Note: the PDK is modified. The flow below ran on IHP SG13G2 with a modified .lib file, in which the cells' delays, pin capacitances and power were randomly rescaled. The results are therefore not those of the original IHP SG13G2. The other PDK files (.lef, .gds, wire RC) are unchanged.

`src/rtl/rr_arbiter4.sv`:
```
// Four-requester round-robin arbiter with a programmable hold limit.
// The grant index, the one-hot grant and the preempt pulse are all registered.
module rr_arbiter4 #(
  parameter int MAX_HOLD = 8,  // max consecutive grant cycles per tenure; 0 means unlimited
  parameter int CNT_W    = 4   // hold-counter width; MAX_HOLD <= 2**CNT_W - 1
) (
  input  logic       clk,
  input  logic       rst_n,
  input  logic [3:0] req,
  output logic [3:0] gnt,
  output logic [1:0] gnt_idx,
  output logic       gnt_valid,
  output logic       preempt
);

  typedef enum logic {IDLE, GRANT} state_t;

  typedef struct packed {
    logic       found;
    logic [1:0] idx;
  } search_t;

  localparam bit               LIMIT_EN  = (MAX_HOLD != 0);
  localparam logic [CNT_W-1:0] HOLD_LAST = CNT_W'(MAX_HOLD - 1);
  localparam logic [CNT_W-1:0] CNT_MAX   = '1;

  // Scan last+1, last+2, last+3, last (mod 4); the first active request wins.
  // Walking the offsets from farthest to nearest lets the nearest hit overwrite the others.
  function automatic search_t search(input logic [3:0] r, input logic [1:0] l);
    search_t    s;
    logic [1:0] k;
    s = '0;
    for (int n = 4; n >= 1; n--) begin
      k = l + 2'(n);
      if (r[k]) begin
        s.found = 1'b1;
        s.idx   = k;
      end
    end
    return s;
  endfunction

  // 2-to-4 decoder stage: line k is the grant for requester k, gated by the enable.
  function automatic logic [3:0] dec2to4(input logic [1:0] idx, input logic en);
    logic [3:0] d;
    d = 4'b0001 << idx;
    return en ? d : 4'b0000;
  endfunction

  state_t           state, state_nxt;
  logic [1:0]       idx_nxt;
  logic             valid_nxt;
  logic             preempt_nxt;
  logic [CNT_W-1:0] hold_cnt, cnt_nxt;
  logic [1:0]       last, last_nxt;
  search_t          hit;
  logic             keep;
  logic             timeout;

  // State register: every output and the round-robin pointer update together.
  always_ff @(posedge clk or negedge rst_n) begin
    if (!rst_n) begin
      state     <= IDLE;
      gnt_idx   <= 2'd0;
      gnt_valid <= 1'b0;
      gnt       <= 4'b0000;
      preempt   <= 1'b0;
      hold_cnt  <= '0;
      last      <= 2'd3;  // first search after reset starts at requester 0
    end else begin
      // NOTE: non-blocking assignments so every register samples the pre-edge values.
      state     <= state_nxt;
      gnt_idx   <= idx_nxt;
      gnt_valid <= valid_nxt;
      gnt       <= dec2to4(idx_nxt, valid_nxt);
      preempt   <= preempt_nxt;
      hold_cnt  <= cnt_nxt;
      last      <= last_nxt;
    end
  end

  // Next-state logic: grant from idle, or release/switch/hold during a tenure.
  always_comb begin
    // NOTE: every signal gets a default first so no path leaves it unassigned (no latches).
    state_nxt   = state;
    idx_nxt     = gnt_idx;
    valid_nxt   = gnt_valid;
    cnt_nxt     = hold_cnt;
    last_nxt    = last;
    preempt_nxt = 1'b0;
    hit         = '0;
    keep        = 1'b0;
    timeout     = 1'b0;

    case (state)
      IDLE: begin
        hit = search(req, last);
        if (hit.found) begin
          idx_nxt   = hit.idx;
          valid_nxt = 1'b1;
          cnt_nxt   = '0;
          state_nxt = GRANT;
        end
      end

      GRANT: begin
        keep    = req[gnt_idx];
        timeout = LIMIT_EN && keep && (hold_cnt == HOLD_LAST);
        if (!keep || timeout) begin
          // Release: the holder becomes the new pointer; same-edge requests compete,
          // and a lone timed-out holder wins again because the scan wraps to it.
          last_nxt    = gnt_idx;
          preempt_nxt = timeout;
          cnt_nxt     = '0;
          hit         = search(req, gnt_idx);
          if (hit.found) begin
            idx_nxt = hit.idx;
          end else begin
            valid_nxt = 1'b0;
            state_nxt = IDLE;
          end
        end else if (hold_cnt != CNT_MAX) begin
          cnt_nxt = hold_cnt + 1'b1;
        end
      end

      default: begin
        state_nxt = IDLE;
        valid_nxt = 1'b0;
      end
    endcase
  end

endmodule

```
`config.mk`:
```
export PLATFORM = ihp-sg13g2
export DESIGN_NAME = rr_arbiter4
export DESIGN_NICKNAME = d
export VERILOG_FILES = /design/src/rtl/rr_arbiter4.sv
export SDC_FILE = /design/constraint.sdc
export NUM_CORES = 1
export LEC_CHECK = 0
export BUFFER_PORTS_ARGS = -buffer_cell sg13g2_buf_4
export CORE_AREA = 20 20 83 86
export CTS_BUF_LIST = sg13g2_buf_8
export DETAILED_ROUTE_END_ITERATION = 8
export DIE_AREA = 0 0 103 106
export LIB_FILES = /design/modified/sg13g2_stdcell_typ_1p20V_25C.lib
export PLACE_DENSITY_LB_ADDON = 0.1
export SETUP_SLACK_MARGIN = 0.02
export SLEW_MARGIN = 40
export SYNTH_ARGS = -nofsm -noshare
export SYNTH_HDL_FRONTEND = slang
export SYNTH_SLANG_ARGS = --single-unit
export TNS_END_PERCENT = 30
```
`constraint.sdc`:
```
create_clock -name clk -period 1.1 [get_ports clk]
set_input_delay 0.11 -clock clk [delete_from_list [all_inputs] [get_ports clk]]
set_output_delay 0.11 -clock clk [all_outputs]
set_load 0.01 [all_outputs]
```
`ihp-sg13g2_excerpts/config.mk`:
```
# Excerpt of ihp-sg13g2/config.mk
# A value set with ?= is a default, which the design's own settings replace.
export DONT_USE_CELLS += \
sg13g2_lgcp_1 \
sg13g2_sighold \
sg13g2_slgcp_1 \
sg13g2_dfrbp_2
export MIN_ROUTING_LAYER    ?= Metal2
export MAX_ROUTING_LAYER    ?= Metal5
```
`ihp-sg13g2_excerpts/tech.lef`:
```
# Excerpt of ihp-sg13g2/lef/sg13g2_tech.lef
LAYER Metal1
  TYPE ROUTING ;
  DIRECTION HORIZONTAL ;
  PITCH 0.42 ;
  WIDTH 0.16 ;
END Metal1
LAYER Metal2
  TYPE ROUTING ;
  DIRECTION VERTICAL ;
  PITCH 0.48 ;
  WIDTH 0.20 ;
END Metal2
LAYER Metal3
  TYPE ROUTING ;
  DIRECTION HORIZONTAL ;
  PITCH 0.42 ;
  WIDTH 0.20 ;
END Metal3
LAYER Metal4
  TYPE ROUTING ;
  DIRECTION VERTICAL ;
  PITCH 0.48 ;
  WIDTH 0.20 ;
END Metal4
LAYER Metal5
  TYPE ROUTING ;
  DIRECTION HORIZONTAL ;
  PITCH 0.42 ;
  WIDTH 0.20 ;
END Metal5
# Excerpt of ihp-sg13g2/lef/sg13g2_stdcell.lef
SITE CoreSite
  CLASS CORE ;
  SIZE 0.48 BY 3.78 ;
END CoreSite
```
`ihp-sg13g2_excerpts/setRC.tcl`:
```
# Excerpt of ihp-sg13g2/setRC.tcl
# Resistance in kohm and capacitance in pF, per um of wire. Final timing uses extracted values instead.
set_layer_rc -layer Metal2 -resistance 2.53519E-03 -capacitance 1.69121E-04
set_layer_rc -layer Metal3 -resistance 1.54329E-03 -capacitance 1.82832E-04
set_layer_rc -layer Metal4 -resistance 6.31424E-04 -capacitance 1.66454E-04
set_layer_rc -layer Metal5 -resistance 6.84051E-04 -capacitance 8.57431E-05
set_wire_rc -signal -resistance 2.07259E-03 -capacitance 1.73072E-04
set_wire_rc -clock -resistance 2.48603E-03 -capacitance 1.44812E-04
```
`ihp-sg13g2_excerpts/modified/cells.lib`:
```
/* modified .lib: these are not the original PDK's values */
/* Excerpt of the modified library that the flow read. Cells: for some kinds of gate, the type with
   the most total area after synthesis of the first run. It also covers part of the worst setup path
   after synthesis of the first run. Delay tables are given for some arcs of that path, cut to the
   rows and columns near its slews and loads. Of an arc's conditions, only those that set its delay
   on the path are kept. The other tables are samples, cut to their first index points. Other cells,
   attributes and tables are omitted. */
/* /design/modified/sg13g2_stdcell_typ_1p20V_25C.lib (modified) */
library (sg13g2_stdcell_typ_1p20V_25C) {
  delay_model : table_lookup;
  capacitive_load_unit (1,pf);
  leakage_power_unit : "1pW";
  time_unit : "1ns";
  voltage_unit : "1V";
  input_threshold_pct_fall : 50;
  input_threshold_pct_rise : 50;
  nom_voltage : 1.2;
  output_threshold_pct_fall : 50;
  output_threshold_pct_rise : 50;
  slew_lower_threshold_pct_fall : 20;
  slew_lower_threshold_pct_rise : 20;
  slew_upper_threshold_pct_fall : 80;
  slew_upper_threshold_pct_rise : 80;
  power_lut_template (POWER_7x7ds1) {
    variable_1 : input_transition_time;
    variable_2 : total_output_net_capacitance;
  }
  lu_table_template (TIMING_DELAY_7x7ds1) {
    variable_1 : input_net_transition;
    variable_2 : total_output_net_capacitance;
  }
  power_lut_template (passive_POWER_7x1ds1) {
    variable_1 : input_transition_time;
  }
  cell (sg13g2_a21oi_1) {
    area : 9.072;
    cell_leakage_power : 69.831;
    pin (Y) {
      direction : "output";
      function : "!((A1*A2)+B1)";
      max_capacitance : 0.3;
    }
    pin (A1) {
      direction : "input";
      capacitance : 0.00367698;
      rise_capacitance : 0.00364282;
      fall_capacitance : 0.00371114;
    }
    pin (A2) {
      direction : "input";
      capacitance : 0.00372038;
      rise_capacitance : 0.0037769;
      fall_capacitance : 0.00366386;
    }
    pin (B1) {
      direction : "input";
      capacitance : 0.00351151;
      rise_capacitance : 0.00359754;
      fall_capacitance : 0.0034255;
    }
  }
  cell (sg13g2_a221oi_1) {
    area : 14.5152;
    pin (Y) {
      direction : "output";
      function : "!((A1*A2)+(B1*B2)+C1)";
      max_capacitance : 0.3;
      timing () {
        related_pin : "A1";
        timing_sense : negative_unate;
        timing_type : combinational;
        when : "(A2 * B1 * !B2 * !C1)";
        cell_rise (TIMING_DELAY_7x7ds1) {
          index_1 ("0.0186, 0.0966");
          index_2 ("0.001, 0.0234");
          values ( \
            "0.111062, 0.319644", \
            "0.140542, 0.351312" \
          );
        }
      }
    }
    pin (A1) {
      direction : "input";
      capacitance : 0.00361919;
      rise_capacitance : 0.00358832;
      fall_capacitance : 0.00365006;
    }
    pin (A2) {
      direction : "input";
      capacitance : 0.00366301;
      rise_capacitance : 0.00372193;
      fall_capacitance : 0.00360411;
    }
    pin (B1) {
      direction : "input";
      capacitance : 0.00356793;
      rise_capacitance : 0.00355778;
      fall_capacitance : 0.00357808;
    }
    pin (B2) {
      direction : "input";
      capacitance : 0.00368512;
      rise_capacitance : 0.003764;
      fall_capacitance : 0.00360625;
    }
    pin (C1) {
      direction : "input";
      capacitance : 0.0034842;
      rise_capacitance : 0.00357871;
      fall_capacitance : 0.00338968;
    }
  }
  cell (sg13g2_and2_1) {
    area : 9.072;
    cell_leakage_power : 101.831;
    pin (X) {
      direction : "output";
      function : "(A*B)";
      max_capacitance : 0.3;
      timing () {
        related_pin : "B";
        timing_sense : positive_unate;
        timing_type : combinational;
        cell_fall (TIMING_DELAY_7x7ds1) {
          index_1 ("0.0966, 0.174");
          index_2 ("0.001, 0.0234, 0.039");
          values ( \
            "0.108076, 0.172069, 0.211138", \
            "0.134157, 0.199646, 0.238848" \
          );
        }
      }
    }
    pin (A) {
      direction : "input";
      capacitance : 0.00249171;
      rise_capacitance : 0.00249348;
      fall_capacitance : 0.00248993;
    }
    pin (B) {
      direction : "input";
      capacitance : 0.0024854;
      rise_capacitance : 0.00253771;
      fall_capacitance : 0.00243309;
    }
  }
  cell (sg13g2_and3_1) {
    area : 12.7008;
    pin (X) {
      direction : "output";
      function : "(A*B*C)";
      max_capacitance : 0.3;
      timing () {
        related_pin : "C";
        timing_sense : positive_unate;
        timing_type : combinational;
        cell_rise (TIMING_DELAY_7x7ds1) {
          index_1 ("0.0966, 0.174, 0.3294");
          index_2 ("0.001, 0.0234");
          values ( \
            "0.14652, 0.230892", \
            "0.169585, 0.255575", \
            "0.204773, 0.29408" \
          );
        }
      }
    }
    pin (A) {
      direction : "input";
      capacitance : 0.00248501;
      rise_capacitance : 0.00247803;
      fall_capacitance : 0.00249197;
    }
    pin (B) {
      direction : "input";
      capacitance : 0.00246412;
      rise_capacitance : 0.0025054;
      fall_capacitance : 0.00242284;
    }
    pin (C) {
      direction : "input";
      capacitance : 0.00247203;
      rise_capacitance : 0.00252508;
      fall_capacitance : 0.00241898;
    }
  }
  cell (sg13g2_buf_8) {
    area : 23.5872;
    cell_leakage_power : 325.564;
    pin (X) {
      direction : "output";
      function : "A";
      max_capacitance : 2.4;
      timing () {
        related_pin : "A";
        timing_sense : positive_unate;
        timing_type : combinational;
        cell_rise (TIMING_DELAY_7x7ds1) {
          index_1 ("0.0186, 0.0966, 0.174");
          index_2 ("0.001, 0.1872");
          values ( \
            "0.0664858, 0.153166", \
            "0.111477, 0.199557", \
            "0.140748, 0.231165" \
          );
        }
      }
    }
    pin (A) {
      direction : "input";
      capacitance : 0.00916538;
      rise_capacitance : 0.00931847;
      fall_capacitance : 0.00901231;
    }
  }
  cell (sg13g2_dfrbpq_1) {
    area : 48.9888;
    cell_leakage_power : 204.206;
    pin (Q) {
      direction : "output";
      function : "IQ";
      max_capacitance : 0.3;
      timing () {
        related_pin : "CLK";
        timing_sense : non_unate;
        timing_type : rising_edge;
        cell_fall (TIMING_DELAY_7x7ds1) {
          index_1 ("0.0186, 0.0966");
          index_2 ("0.001, 0.0234, 0.039");
          values ( \
            "0.100285, 0.135927, 0.158425", \
            "0.124731, 0.160454, 0.183042" \
          );
        }
      }
    }
    pin (CLK) {
      direction : "input";
      capacitance : 0.00398834;
      rise_capacitance : 0.00427586;
      fall_capacitance : 0.00365289;
      internal_power () {
        rise_power (passive_POWER_7x1ds1) {
          index_1 ("0.0186, 0.0966, 0.174");
          values ( \
            "0.00994212, 0.00959445, 0.00961821" \
          );
        }
      }
    }
    pin (D) {
      direction : "input";
      capacitance : 0.00204425;
      rise_capacitance : 0.00202972;
      fall_capacitance : 0.0020588;
    }
    pin (RESET_B) {
      direction : "input";
      capacitance : 0.00732479;
      rise_capacitance : 0.00733909;
      fall_capacitance : 0.00731287;
    }
    ff (IQ,IQN) {
      clear : "RESET_B'";
      clocked_on : "CLK";
      next_state : "D";
    }
  }
  cell (sg13g2_inv_1) {
    area : 5.4432;
    cell_leakage_power : 38.432;
    pin (Y) {
      direction : "output";
      function : "!(A)";
      max_capacitance : 0.3;
      timing () {
        related_pin : "A";
        timing_sense : negative_unate;
        timing_type : combinational;
        cell_rise (TIMING_DELAY_7x7ds1) {
          index_1 ("0.0186, 0.0966");
          index_2 ("0.001, 0.0234");
          values ( \
            "0.0250889, 0.103574", \
            "0.0485967, 0.155402" \
          );
        }
      }
    }
    pin (A) {
      direction : "input";
      capacitance : 0.00372769;
      rise_capacitance : 0.00379496;
      fall_capacitance : 0.00366042;
    }
  }
  cell (sg13g2_mux4_1) {
    area : 38.1024;
    cell_leakage_power : 306.884;
    pin (X) {
      direction : "output";
      function : "(A0*(!S0*!S1))+(A1*(S0*!S1))+(A2*(!S0*S1))+(A3*(S0*S1))";
      max_capacitance : 0.3;
      timing () {
        related_pin : "S0";
        timing_sense : negative_unate;
        timing_type : combinational;
        when : "(A2 * !A3 * S1)";
        cell_rise (TIMING_DELAY_7x7ds1) {
          index_1 ("0.0186, 0.0966");
          index_2 ("0.001, 0.0234");
          values ( \
            "0.152928, 0.22307", \
            "0.18538, 0.255805" \
          );
        }
      }
    }
    pin (A0) {
      direction : "input";
      capacitance : 0.0027824;
      rise_capacitance : 0.00282588;
      fall_capacitance : 0.00273892;
    }
    pin (A1) {
      direction : "input";
      capacitance : 0.00275974;
      rise_capacitance : 0.00280055;
      fall_capacitance : 0.00271894;
    }
    pin (A2) {
      direction : "input";
      capacitance : 0.00278105;
      rise_capacitance : 0.0028228;
      fall_capacitance : 0.0027393;
    }
    pin (A3) {
      direction : "input";
      capacitance : 0.00284281;
      rise_capacitance : 0.00288339;
      fall_capacitance : 0.00280222;
    }
    pin (S0) {
      direction : "input";
      capacitance : 0.00824878;
      rise_capacitance : 0.00983066;
      fall_capacitance : 0.0066669;
    }
    pin (S1) {
      direction : "input";
      capacitance : 0.00501805;
      rise_capacitance : 0.0050733;
      fall_capacitance : 0.0049628;
    }
  }
  cell (sg13g2_nand2_1) {
    area : 7.2576;
    cell_leakage_power : 49.5598;
    pin (Y) {
      direction : "output";
      function : "!(A*B)";
      max_capacitance : 0.3;
      timing () {
        related_pin : "A";
        timing_sense : negative_unate;
        timing_type : combinational;
        cell_rise (TIMING_DELAY_7x7ds1) {
          index_1 ("0.0186, 0.0966, 0.174");
          index_2 ("0.001, 0.0234, 0.039");
          values ( \
            "0.0218093, 0.0833859, 0.124892", \
            "0.0419574, 0.124332, 0.167319", \
            "0.0520121, 0.156776, 0.204897" \
          );
        }
      }
      internal_power () {
        related_pin : "B";
        rise_power (POWER_7x7ds1) {
          index_1 ("0.0186, 0.0966, 0.174");
          index_2 ("0.001, 0.0234, 0.039");
          values ( \
            "0.0013427, 0.00144426, 0.00142727", \
            "0.0012377, 0.00135056, 0.00135414", \
            "0.00131778, 0.00130811, 0.00133365" \
          );
        }
      }
    }
    pin (A) {
      direction : "input";
      capacitance : 0.00308795;
      rise_capacitance : 0.00313257;
      fall_capacitance : 0.00304332;
    }
    pin (B) {
      direction : "input";
      capacitance : 0.00318659;
      rise_capacitance : 0.00331275;
      fall_capacitance : 0.00306041;
    }
  }
  cell (sg13g2_nor2b_1) {
    area : 9.072;
    cell_leakage_power : 53.4058;
    pin (Y) {
      direction : "output";
      function : "!(A+!B_N)";
      max_capacitance : 0.3;
      timing () {
        related_pin : "A";
        timing_sense : negative_unate;
        timing_type : combinational;
        cell_rise (TIMING_DELAY_7x7ds1) {
          index_1 ("0.0186, 0.0966, 0.174");
          index_2 ("0.001, 0.0234, 0.039");
          values ( \
            "0.024019, 0.1143, 0.175614", \
            "0.0396128, 0.138285, 0.199677", \
            "0.0480191, 0.161025, 0.223386" \
          );
        }
      }
    }
    pin (A) {
      direction : "input";
      capacitance : 0.00400517;
      rise_capacitance : 0.00410641;
      fall_capacitance : 0.00390392;
    }
    pin (B_N) {
      direction : "input";
      capacitance : 0.00310432;
      rise_capacitance : 0.0031457;
      fall_capacitance : 0.00306296;
    }
  }
  cell (sg13g2_o21ai_1) {
    area : 9.072;
    cell_leakage_power : 62.0536;
    pin (Y) {
      direction : "output";
      function : "!((A1+A2)*B1)";
      max_capacitance : 0.3;
      timing () {
        related_pin : "B1";
        timing_sense : negative_unate;
        timing_type : combinational;
        when : "(!A1 * A2)";
        cell_fall (TIMING_DELAY_7x7ds1) {
          index_1 ("0.0186, 0.0966");
          index_2 ("0.001, 0.0234, 0.039");
          values ( \
            "0.0332804, 0.136709, 0.206757", \
            "0.0559374, 0.179746, 0.250848" \
          );
        }
      }
      internal_power () {
        related_pin : "B1";
        rise_power (POWER_7x7ds1) {
          index_1 ("0.0186, 0.0966");
          index_2 ("0.001, 0.0234");
          values ( \
            "0.00103568, 0.00134975", \
            "0.000941892, 0.00120541" \
          );
        }
      }
    }
    pin (A1) {
      direction : "input";
      capacitance : 0.0034727;
      rise_capacitance : 0.00356811;
      fall_capacitance : 0.00337729;
    }
    pin (A2) {
      direction : "input";
      capacitance : 0.00344082;
      rise_capacitance : 0.00363337;
      fall_capacitance : 0.00324827;
    }
    pin (B1) {
      direction : "input";
      capacitance : 0.00330592;
      rise_capacitance : 0.00339861;
      fall_capacitance : 0.00321323;
    }
  }
  cell (sg13g2_or2_1) {
    area : 9.072;
    cell_leakage_power : 71.2349;
    pin (X) {
      direction : "output";
      function : "(A+B)";
      max_capacitance : 0.3;
      timing () {
        related_pin : "A";
        timing_sense : positive_unate;
        timing_type : combinational;
        cell_rise (TIMING_DELAY_7x7ds1) {
          index_1 ("0.0186, 0.0966");
          index_2 ("0.001, 0.0234, 0.039");
          values ( \
            "0.0529847, 0.115001, 0.155828", \
            "0.0879186, 0.150426, 0.191303" \
          );
        }
      }
    }
    pin (A) {
      direction : "input";
      capacitance : 0.00350563;
      rise_capacitance : 0.00349221;
      fall_capacitance : 0.00351903;
    }
    pin (B) {
      direction : "input";
      capacitance : 0.00326191;
      rise_capacitance : 0.00333552;
      fall_capacitance : 0.00318828;
    }
  }
}
```
(results with the modified .lib)
## The excerpt's cells in the synthesized netlist of the first run

Instances and area:

| cell type | count | area (µm²) |
|---|---|---|
| dfrbpq_1 | 15 | 734.8 |
| o21ai_1 | 14 | 127.0 |
| nand2_1 | 11 | 79.8 |
| a21oi_1 | 8 | 72.6 |
| and2_1 | 7 | 63.5 |
| inv_1 | 11 | 59.9 |
| buf_8 | 2 | 47.2 |
| nor2b_1 | 5 | 45.4 |
| and3_1 | 3 | 38.1 |
| mux4_1 | 1 | 38.1 |
| a221oi_1 | 2 | 29.0 |
| or2_1 | 2 | 18.1 |
| types not in the excerpt (9) | 19 | 181.4 |
| all cells | 100 | 1535.0 |

## Worst setup path after synthesis of the first run, arc by arc

Ideal clock, no wire load.

| launch | value |
|---|---|
| kind | reg-to-reg |
| clock arrival at the launching flip-flop | 0.0000 ns |

Arc by arc:

| cell type | arc | edge in and out | input transition (ns) | load capacitance (pF) | arc delay (ns) | output arrival (ns) |
|---|---|---|---|---|---|---|
| dfrbpq_1 | CLK->Q | rise->fall | 0.0000 | 0.0325 | 0.1432 | 0.1432 |
| mux4_1 | S0->X | fall->rise | 0.0687 | 0.0138 | 0.2141 | 0.3572 |
| o21ai_1 | B1->Y | rise->fall | 0.0668 | 0.0118 | 0.1033 | 0.4606 |
| and2_1 | B->X | fall->fall | 0.0994 | 0.0036 | 0.1166 | 0.5772 |
| a221oi_1 | A1->Y | fall->rise | 0.0279 | 0.0170 | 0.2637 | 0.8409 |
| and3_1 | C->X | rise->rise | 0.2899 | 0.0020 | 0.1999 | 1.0408 |

| end of the path | value |
|---|---|
| data arrival time | 1.0408 ns |
| required time | 1.0213 ns |
| path slack | -0.0195 ns |

(results with the modified .lib)
==> key figures, run 1 <==
Setup path
  – Crit Path Class: reg -> reg
  – CP arrival: 1.14 ns
  – CP required: 1.20 ns
  – Max FO, Critical Path: 3
  – Slowest-stage cell, CP: mux4_1
  – Crit path largest cell delay: 0.21 ns
  – CP cell instances: mux4_1 -> o21ai_1 -> buf_1 -> nand4_1 -> and2_2 -> buf_1 -> and3_1
  – Worst Setup Start Kind: flip-flop
  – R2R depth: 7
  – Most used cell, CP: buf_1
  – Setup crit end kind: flip-flop

Logic synthesis
  – Mapped Nets: 106
  – Yosys cell types: 21
  – Synthesized cell area: 0.001535 mm^2
  – Sequential cell area fraction in the yosys report: 47.87%
  – #FFs+latches synth: 15
  – Cells after synthesis: 100
  – Mapped Avg Cell Area: 15.35 um^2
  – Yosys warning count: 1

Route
  – DRC: 0
  – Routed vias/inst: 5.544
  – First-pass DRT Iterations: 4
  – Post-Route WL: around 2900 um
  – Routed wl Metal4: 87 um
  – Metal3 Routed Length: 1215 um
  – Via count: a little over 800
  – Post-route ant nets: 0
  – Per-cell routed wire length: 19.59 um
  – Drt first-iter violations: 46
  – DRT Metal2 WL: about 1600 um

Cells and area
  – Ant diodes: 0
  – Synthesis-to-finish area growth: 34.40%
  – Design Area, Final: around 0.0021 mm^2
  – Nets@finish: 152
  – Share of cells above drive strength 1: 21.77%
  – Fillers: ~220
  – Post-layout util: 54.66%

CTS
  – CTS clk-pin slew, worst paths: 0.03 ns
  – CTS buffer count: 5
  – CTS sink count: 15
  – Clk buf depth: 2
  – CTS tree: done
  – Hold-fix buffers, CTS: 0
  – Worst skew pair latency: 0.17 ns
  – Clock root buffer: buf_8
  – H-tree depth: 2

STA
  – Fin crit share: 94.76%
  – Final Hold Vio Count: 0
  – Final worst slack: 0.05767 ns
  – RSZ-0062 raised after global routing: true
  – Least-Margin Pin Slew: 0.2414 ns
  – Fin. max-slew vios: 0
  – Max_slew headroom: 90.37%
  – Final setup TNS: 0 ns
  – Pins over their fanout limit: 0
  – Skew final: 0.002934 ns
  – Setup violators final: 0
  – Highest clock rate: 959.4 MHz
  – Crit path time final: around 1.0 ns

Global routing
  – Initial antenna violation count: 0
  – Total GRT Usage: 4.075%
  – Vias in the first global route: roughly 840
  – First-pass GRT wire length: between 4000 and 5000 um
  – GR Overflow Total: 0
  – Largest net degree at the start of global routing: 9

Run status
  – Status: finished, final reports clean

Placed design
  – HPWL after detailed placement: 2315 um
  – Port bufs: 13
  – Pre-CTS WS: -0.06026 ns
  – RePlAce Congestion: 0.4651
  – Dpl cell area: between 0.0015 and 0.002 mm^2

Floorplan
  – I/O Pins: 14
  – DIE AREA: 0.01092 mm^2
  – Core Region: 0.003774 mm^2
  – Chip width: 103 um
  – Die Y: approximately 110 um
  – Tap Cells: 0
  – Initial Utilization: 40.67%
  – Floorplan row count: 16

Pwr
  – Pwr Density: 1080 mW/mm^2
  – Worst vdd ir: between 10000 and 15000 uV
  – P_leak: 0.06232 uW

Run
  – Max-cap check violation count: 0

Worst hold path
  – Hold Crit Class: in -> async
-- worst paths after layout --
check	from	end	slack, ns
setup / recovery	gnt_idx[1]	gnt[0]	0.06
hold / removal	rst_n	gnt_valid	0.15
setup reg to reg	gnt_idx[1]	gnt[0]	0.06
hold reg to reg	hold_cnt[2]	preempt	0.23
max in group asynchronous	rst_n	hold_cnt[3]	0.68
min in group clk	hold_cnt[2]	preempt	0.23
-- state kept, by name, summed over array words and instances (netlist names) --
| name | count |
|---|---|
| gnt_idx | 2 |
| state | 1 |
| last | 2 |
| gnt_valid | 1 |
| preempt | 1 |
| gnt | 4 |
| hold_cnt | 4 |
-- per-stage QoR --
stage | hold slack [ns] | std cells | total power, uW
final | 0.1528 | 147 | 2228
after global routing | 0.1512 | 147 | 2374
after CTS | 0.1521 | 146 | 2223
after detailed placement | 0.2325 | 137 | 1715
after global placement | 0.2286 | 137 | 1711
after floorplan | 0.1731 | 100 | 1403
-- critical path: cells and delay by family (launching register included) --
kind	cells	cell delay [ns]
buffers and inverters	2	0.24
AOI/OAI and AO/OA	1	0.09
muxes	1	0.21
DFF	1	0.13
and+or+nand+nor	3	0.31
-- kinds of logic (layout without fill, tap and decap cells) --
group	after synthesis	in the layout	share of synthesized area (%)
and+or+nand+nor	45	45	26.00
AOI/OAI and AO/OA	25	25	15.72
DFF	15	15	47.87
buffers and inverters	14	61	7.920
muxes	1	1	2.482
-- per-layer routing --
metal / GRT usage (%) / vias to the layer above / part of all wire (%)
Metal4: 0 / 0 / 3.0
Metal2: 11.08 / 355 / 55
Metal1: - / 445 / -
Metal3: 5.991 / 15 / 42
Metal5: 0 / - / 0
-- cells in the mapped netlist --
cell,instances,area share [%]
a21o_1,1,0.83
a21oi_1,8,4.7
a221oi_1,2,1.9
and2_1,7,4.1
and3_1,3,2.5
buf_4,1,0.95
buf_8,2,3.1
dfrbpq_1,15,48
inv_1,11,3.9
mux4_1,1,2.5
nand2_1,11,5.2
nand2b_1,2,1.2
nand3_1,5,3.0
nand3b_1,1,0.83
nand4_1,1,0.71
nor2_1,4,1.9
nor2b_1,5,3.0
nor3_1,3,1.8
nor4_1,1,0.71
o21ai_1,14,8.3
or2_1,2,1.2
-- where the power goes --
group	internal, uW	switching [uW]
combinational	347	403
clock	299	188
sequential	892	97.3
total	1540	688
-- layout make-up --
| cell class | instances | area [um^2] | area share [%] |
|---|---|---|---|
| clock buffers | 5 | 117.9 | 5.717 |
| flip-flops and latches | 15 | 738.5 | 35.80 |
| multi-input cells | 71 | 689.5 | 33.42 |
| clock inverters | 3 | 16.33 | 0.7916 |
| repair buffers | 42 | 437.3 | 21.20 |
| inverters | 11 | 63.50 | 3.078 |
-- layout by cell type, fill, tap and decap left out --
cell type / count
a21oi_1: 8
nand3b_1: 1
mux4_1: 1
nor4_1: 1
nand2b_2: 1
buf_8: 6
and2_1: 6
a221oi_1: 2
a21o_1: 1
nand2_1: 10
nor2_1: 4
o21ai_1: 14
inv_2: 2
nor2b_1: 5
dfrbpq_2: 2
and2_2: 1
buf_4: 15
nand2b_1: 1
dfrbpq_1: 13
nor3_1: 3
nand4_1: 1
buf_1: 22
nand3_1: 5
nand2_2: 1
or2_1: 2
inv_1: 12
and3_1: 3
buf_2: 4
-- repair_timing --
action / CTS / global route
pin swaps: 1 / 3
endpoints found under the setup margin: 4 / 6
resized for setup: 0 / 7
setup buffers: 1 / 1
Note: power is estimated with default switching activity, not from simulation.
==> inputs of run 2 (changes only) <==
Settings changed: PLACE_DENSITY_LB_ADDON 0.1 to unset.
(results with the modified .lib)
==> run 2 against run 1 <==
  * Sequential power hardly changed
  * Sequential share of layout area is 0.87 points higher
  * Maximum frequency is 1.6% lower
  * Via count is 3.8% higher
  * Design area is 2.4% lower
  * Clock power hardly changed
  * Wire length is 2.7% higher
==> key figures, run 2 (synthesized netlist as in run 1, its figures left out) <==
Global routing
  – Initial antenna violation count: 0
  – Largest net degree at the start of global routing: 9
  – First-pass GRT wire length: 4845 um
  – Vias in the first global route: 806
  – GR Overflow Total: 0
  – Total GRT Usage: 4.065%

Route
  – Routed wl Metal4: 59 um
  – Metal3 Routed Length: 1082 um
  – Drt first-iter violations: 92
  – DRC: 0
  – DRT Metal2 WL: 1809 um
  – Routed vias/inst: 5.834
  – Via count: 846
  – Per-cell routed wire length: roughly 20 um
  – Post-Route WL: around 3000 um
  – Post-route ant nets: 0
  – First-pass DRT Iterations: 4

Floorplan
  – Tap Cells: 0
  – I/O Pins: 14
  – DIE AREA: about 0.011 mm^2
  – Floorplan row count: 16
  – Chip width: about 100 um
  – Core Region: approximately 0.0038 mm^2
  – Die Y: 106 um
  – Initial Utilization: 40.67%

Setup path
  – Buf+Inv Stages, Crit Path: 2
  – Setup crit end kind: flip-flop
  – Family with the most delay on the worst path: simple AND/OR/NAND/NOR gates
  – CP cell instances: mux4_1 -> o21ai_1 -> buf_1 -> nand4_1 -> and2_2 -> inv_4 -> and3_1
  – Worst r2r src: gnt_idx[1]
  – Worst reg2reg setup slack: 0.04 ns
  – Crit Path Class: reg -> reg
  – Crit path largest cell delay: 0.21 ns
  – CP arrival: 1.15 ns
  – CP required: 1.19 ns
  – Worst Setup EP: gnt[2]
  – WP depth: 7
  – R2R depth: 7
  – Reg2reg end: gnt[2]
  – Max FO, Critical Path: 6
  – Worst Setup Start Kind: flip-flop
  – Critical Path Source: gnt_idx[1]
  – Slowest-stage cell, CP: mux4_1

Cells and area
  – Share of cells above drive strength 1: 18.62%
  – Fillers: 213
  – Nets@finish: 150
  – Register area: roughly 740 um^2
  – Synthesis-to-finish area growth: 31.21%
  – Commonest non-fill, non-tap cell in the layout: buf_1
  – Area of the multi-input gates: 684.0 um^2
  – Most frequent cells in the layout: 24 x buf_1, 14 x o21ai_1, 13 x dfrbpq_1, 13 x buf_4, 12 x inv_1
  – Ant diodes: 0
  – Biggest regs: gnt: 4 flops, hold_cnt: 4 flops
  – Post-layout util: 53.37%

CTS
  – CTS clk-pin slew, worst paths: 0.03 ns
  – Worst skew pair latency: 0.17 ns
  – CTS buffer count: 5
  – H-tree depth: 2
  – CTS tree: done
  – Hold-fix buffers, CTS: 0
  – CTS sink count: 15
  – Clock root buffer: buf_8
  – Clk buf depth: 2

Placed design
  – HPWL after detailed placement: 2365 um
  – Port bufs: 13
  – RePlAce Congestion: 0.4681

STA
  – RSZ-0062 raised after global routing: true
  – Skew final: 0.003266 ns
  – Worst hold slack: 0.1522 ns
  – Fin crit share: 96.31%
  – Highest clock rate: ~940 MHz
  – Setup violators final: 0
  – Fin. max-slew vios: 0
  – Max_slew headroom: roughly nine tenths
  – Final Hold Vio Count: 0
  – Final setup TNS: 0 ns
  – Pins over their fanout limit: 0
  – Crit path time final: 1.059 ns
  – Least-Margin Pin Slew: roughly 0.23 ns

Worst hold path
  – Hold Crit Class: in -> async

Run status
  – Status: finished, final reports clean

Pwr
  – Worst vdd ir: 10420 uV
  – Pwr Density: 1114 mW/mm^2
  – P_leak: between 0.06 and 0.07 uW

Run
  – Max-cap check violation count: 0
[run 2: power by group]
| group | switching (uW) | internal, uW |
|---|---|---|
| registers | 109 | 893 |
| logic | 414 | 340 |
| clock network | 187 | 299 |
| total | 711 | 1530 |
[run 2: per-stage QoR]
step	worst slack, ns	total power (uW)	cells	area (um^2)
after floorplan	0.003522	1403	100	1560
after global placement	-0.01742	1672	134	1842
after detailed placement	-0.05094	1700	134	1842
after CTS	0.02861	2210	143	1987
after global routing	-0.04188	2371	145	2014
final	0.04054	2243	145	2014
[run 2: final cells by class]
cell class / instances / area share [%]
multi-input cells: 71 / 33.96
inverters: 11 / 3.333
flip-flops and latches: 15 / 36.67
repair buffers: 40 / 19.37
clock buffers: 5 / 5.856
clock inverters: 3 / 0.8108
[run 2: how the worst min path moves through the flow]
stage	start	endpoint	slack (ns)	depth (start not counted)
6_report	rst_n	gnt[1]	0.15	1
5_1_grt	rst_n	gnt[1]	0.15	1
4_1_cts	rst_n	gnt[1]	0.15	1
3_5_place_dp	last[0]	last[0]	0.23	2
3_3_place_gp	hold_cnt[1]	hold_cnt[1]	0.23	2
2_1_floorplan	rst_n	gnt[0]	0.17	0
[run 2: what timing repair did]
item,CTS,global route
gates resized for setup,2,5
hold endpoints to repair,0,0
pin swaps,0,4
setup endpoints to repair,2,9
setup buffers,1,2
[run 2: layer usage]
| layer | global-route usage (%) | share of wire [%] | vias to the layer above |
|---|---|---|---|
| Metal5 | 0 | 0.14 | - |
| Metal4 | 0 | 2.0 | 2 |
| Metal2 | 11.72 | 61 | 386 |
| Metal3 | 5.497 | 37 | 17 |
| Metal1 | - | - | 441 |
==> inputs of run 3 (changes only) <==
Clock period 1.1 ns to 1.33 ns, I/O delays scaled along.
(results with the modified .lib)
==> run 3 against run 2 <==
  * Sequential share of layout area up 3.0 points
  * Largest power group unchanged
  * Final cell count down 14%
  * Clock power down 19%
  * Highest routed layer is now Metal4
  * Design area down 8.1%
==> key figures, run 3 (synthesized netlist as in run 1, its figures left out) <==
Placed design
  – Placed insts: 117
  – HPWL after detailed placement: 2007 um
  – RePlAce Congestion: 0.4836
  – Port bufs: 13

Worst hold path
  – Hold Crit Class: in -> async

Cells and area
  – Area of the multi-input gates: 678.6 um^2
  – Ant diodes: 0
  – Commonest non-fill, non-tap cell in the layout: dfrbpq_1
  – Fillers: between 200 and 250
  – Register area: between 700 and 800 um^2
  – Biggest regs: gnt: 4 flops, hold_cnt: 4 flops
  – Synthesis-to-finish area growth: 20.57%
  – Fin cells: 125
  – Nets@finish: 132
  – Most frequent cells in the layout: 15 x dfrbpq_1, 14 x o21ai_1, 13 x buf_4, 12 x inv_1, 11 x nand2_1
  – Share of cells above drive strength 1: 14.40%

Setup path
  – Max FO, Critical Path: 7
  – Worst Setup Start Kind: flip-flop
  – Crit Path Class: reg -> reg
  – CP required: 1.42 ns
  – Setup crit end kind: flip-flop
  – CP arrival: 1.28 ns

Route
  – Metal3 Routed Length: 1038 um
  – Max Used Layer: Metal4
  – Routed wl Metal4: 52 um
  – DRC: 0
  – Post-Route WL: 2644 um
  – Drt first-iter violations: 52
  – Via count: between 700 and 800
  – Post-route ant nets: 0
  – Routed vias/inst: 6.016
  – DRT Metal2 WL: 1553 um
  – Per-cell routed wire length: 21.15 um
  – First-pass DRT Iterations: 4

STA
  – Least-Margin Pin Slew: 0.2776 ns
  – Final Hold Vio Count: 0
  – Crit path time final: 1.190 ns
  – Fin crit share: 89.45%
  – Skew final: 0.002455 ns
  – Final setup TNS: 0 ns
  – Max_slew headroom: about nine tenths
  – Pins over their fanout limit: 0
  – Highest clock rate: 840.6 MHz
  – Fin. max-slew vios: 0
  – RSZ-0062 raised after global routing: false
  – Setup violators final: 0

Floorplan
  – Tap Cells: 0
  – Initial Utilization: 40.67%
  – Core Region: roughly 0.0038 mm^2
  – Floorplan row count: 16
  – I/O Pins: 14
  – Chip width: roughly 100 um
  – DIE AREA: 0.01092 mm^2
  – Die Y: 106 um

Run status
  – Status: finished, final reports clean

Global routing
  – GR Overflow Total: 0
  – Vias in the first global route: around 760
  – Initial antenna violation count: 0
  – First-pass GRT wire length: 4428 um
  – Total GRT Usage: 3.766%
  – Largest net degree at the start of global routing: 9

CTS
  – Worst skew pair latency: 0.17 ns
  – Resized cells post-CTS: 0
  – Clock root buffer: buf_8
  – CTS tree: done
  – CTS buffer count: 5
  – CTS clk-pin slew, worst paths: 0.03 ns
  – Clk buf depth: 2
  – CTS sink count: 15
  – H-tree depth: 2

Run
  – Max-cap check violation count: 0

Pwr
  – P_leak: 0.06888 uW
  – Pwr Density: 934.2 mW/mm^2
  – Worst vdd ir: 5030 uV
run 3: cell count changes in the layout (fill, tap and decap cells not counted), sizes merged:
cell	change
buf	-18
inv	-2
run 3: area by class of cell:
type | count | share of cell area (%)
multi-input combinational | 71 | 36.67
clock inverter | 1 | 0.2941
inverter | 11 | 3.235
sequential | 15 | 39.71
clock buffer | 5 | 6.373
timing repair buffer | 22 | 13.73
run 3: where the power goes:
group          total [uW]  internal (uW)  switching [uW]
registers             828            733            95.5
clock network         393            243             150
logic                 507            226             281
total                1730           1200             527
run 3: stage by stage:
| step | setup WS (ns) | hold slack, ns | util [%] | total power (uW) | cell area (um^2) |
|---|---|---|---|---|---|
| 2_1_floorplan | 0.1990 | 0.1961 | - | 1154 | 1535 |
| 3_3_place_gp | 0.09627 | 0.2258 | 45.38 | 1324 | 1713 |
| 3_5_place_dp | 0.05378 | 0.2307 | 45.38 | 1327 | 1713 |
| 4_1_cts | 0.09858 | 0.1466 | 48.65 | 1725 | 1836 |
| 5_1_grt | 0.03024 | 0.1469 | 49.04 | 1840 | 1851 |
| 6_report | 0.1403 | 0.1501 | 49.04 | 1729 | 1851 |
run 3: path summary, 6_finish.rpt:
check,slack (ns),depth (start not counted),endpoint,from
worst min register to register,0.24,2,last[0],last[0]
worst max register to register,0.14,6,gnt[3],gnt_idx[1]
worst max-delay path,0.14,6,gnt[3],gnt_idx[1]
min in group clk,0.24,2,last[0],last[0]
worst min-delay path,0.15,1,gnt_idx[1],rst_n
max in group asynchronous,0.85,2,preempt,rst_n
run 3: layer usage:
metal   GRT usage [%]  vias to the layer above
Metal1              -                      403
Metal2          10.39                      328
Metal3          5.431                       21
Metal4              0                        0
Metal5              0                        -
run 3: critical path: stages (launching register included):
cell	delay (ns)
dfrbpq_1	0.16
mux4_1	0.23
o21ai_1	0.12
and2_1	0.12
a221oi_1	0.27
buf_1	0.18
nor3_1	0.03
run 3: repair_timing:
item / 4_1_cts / 5_1_grt
hold buffers: 0 / 0
setup endpoints to repair: 0 / 4
setup buffers: 0 / 2
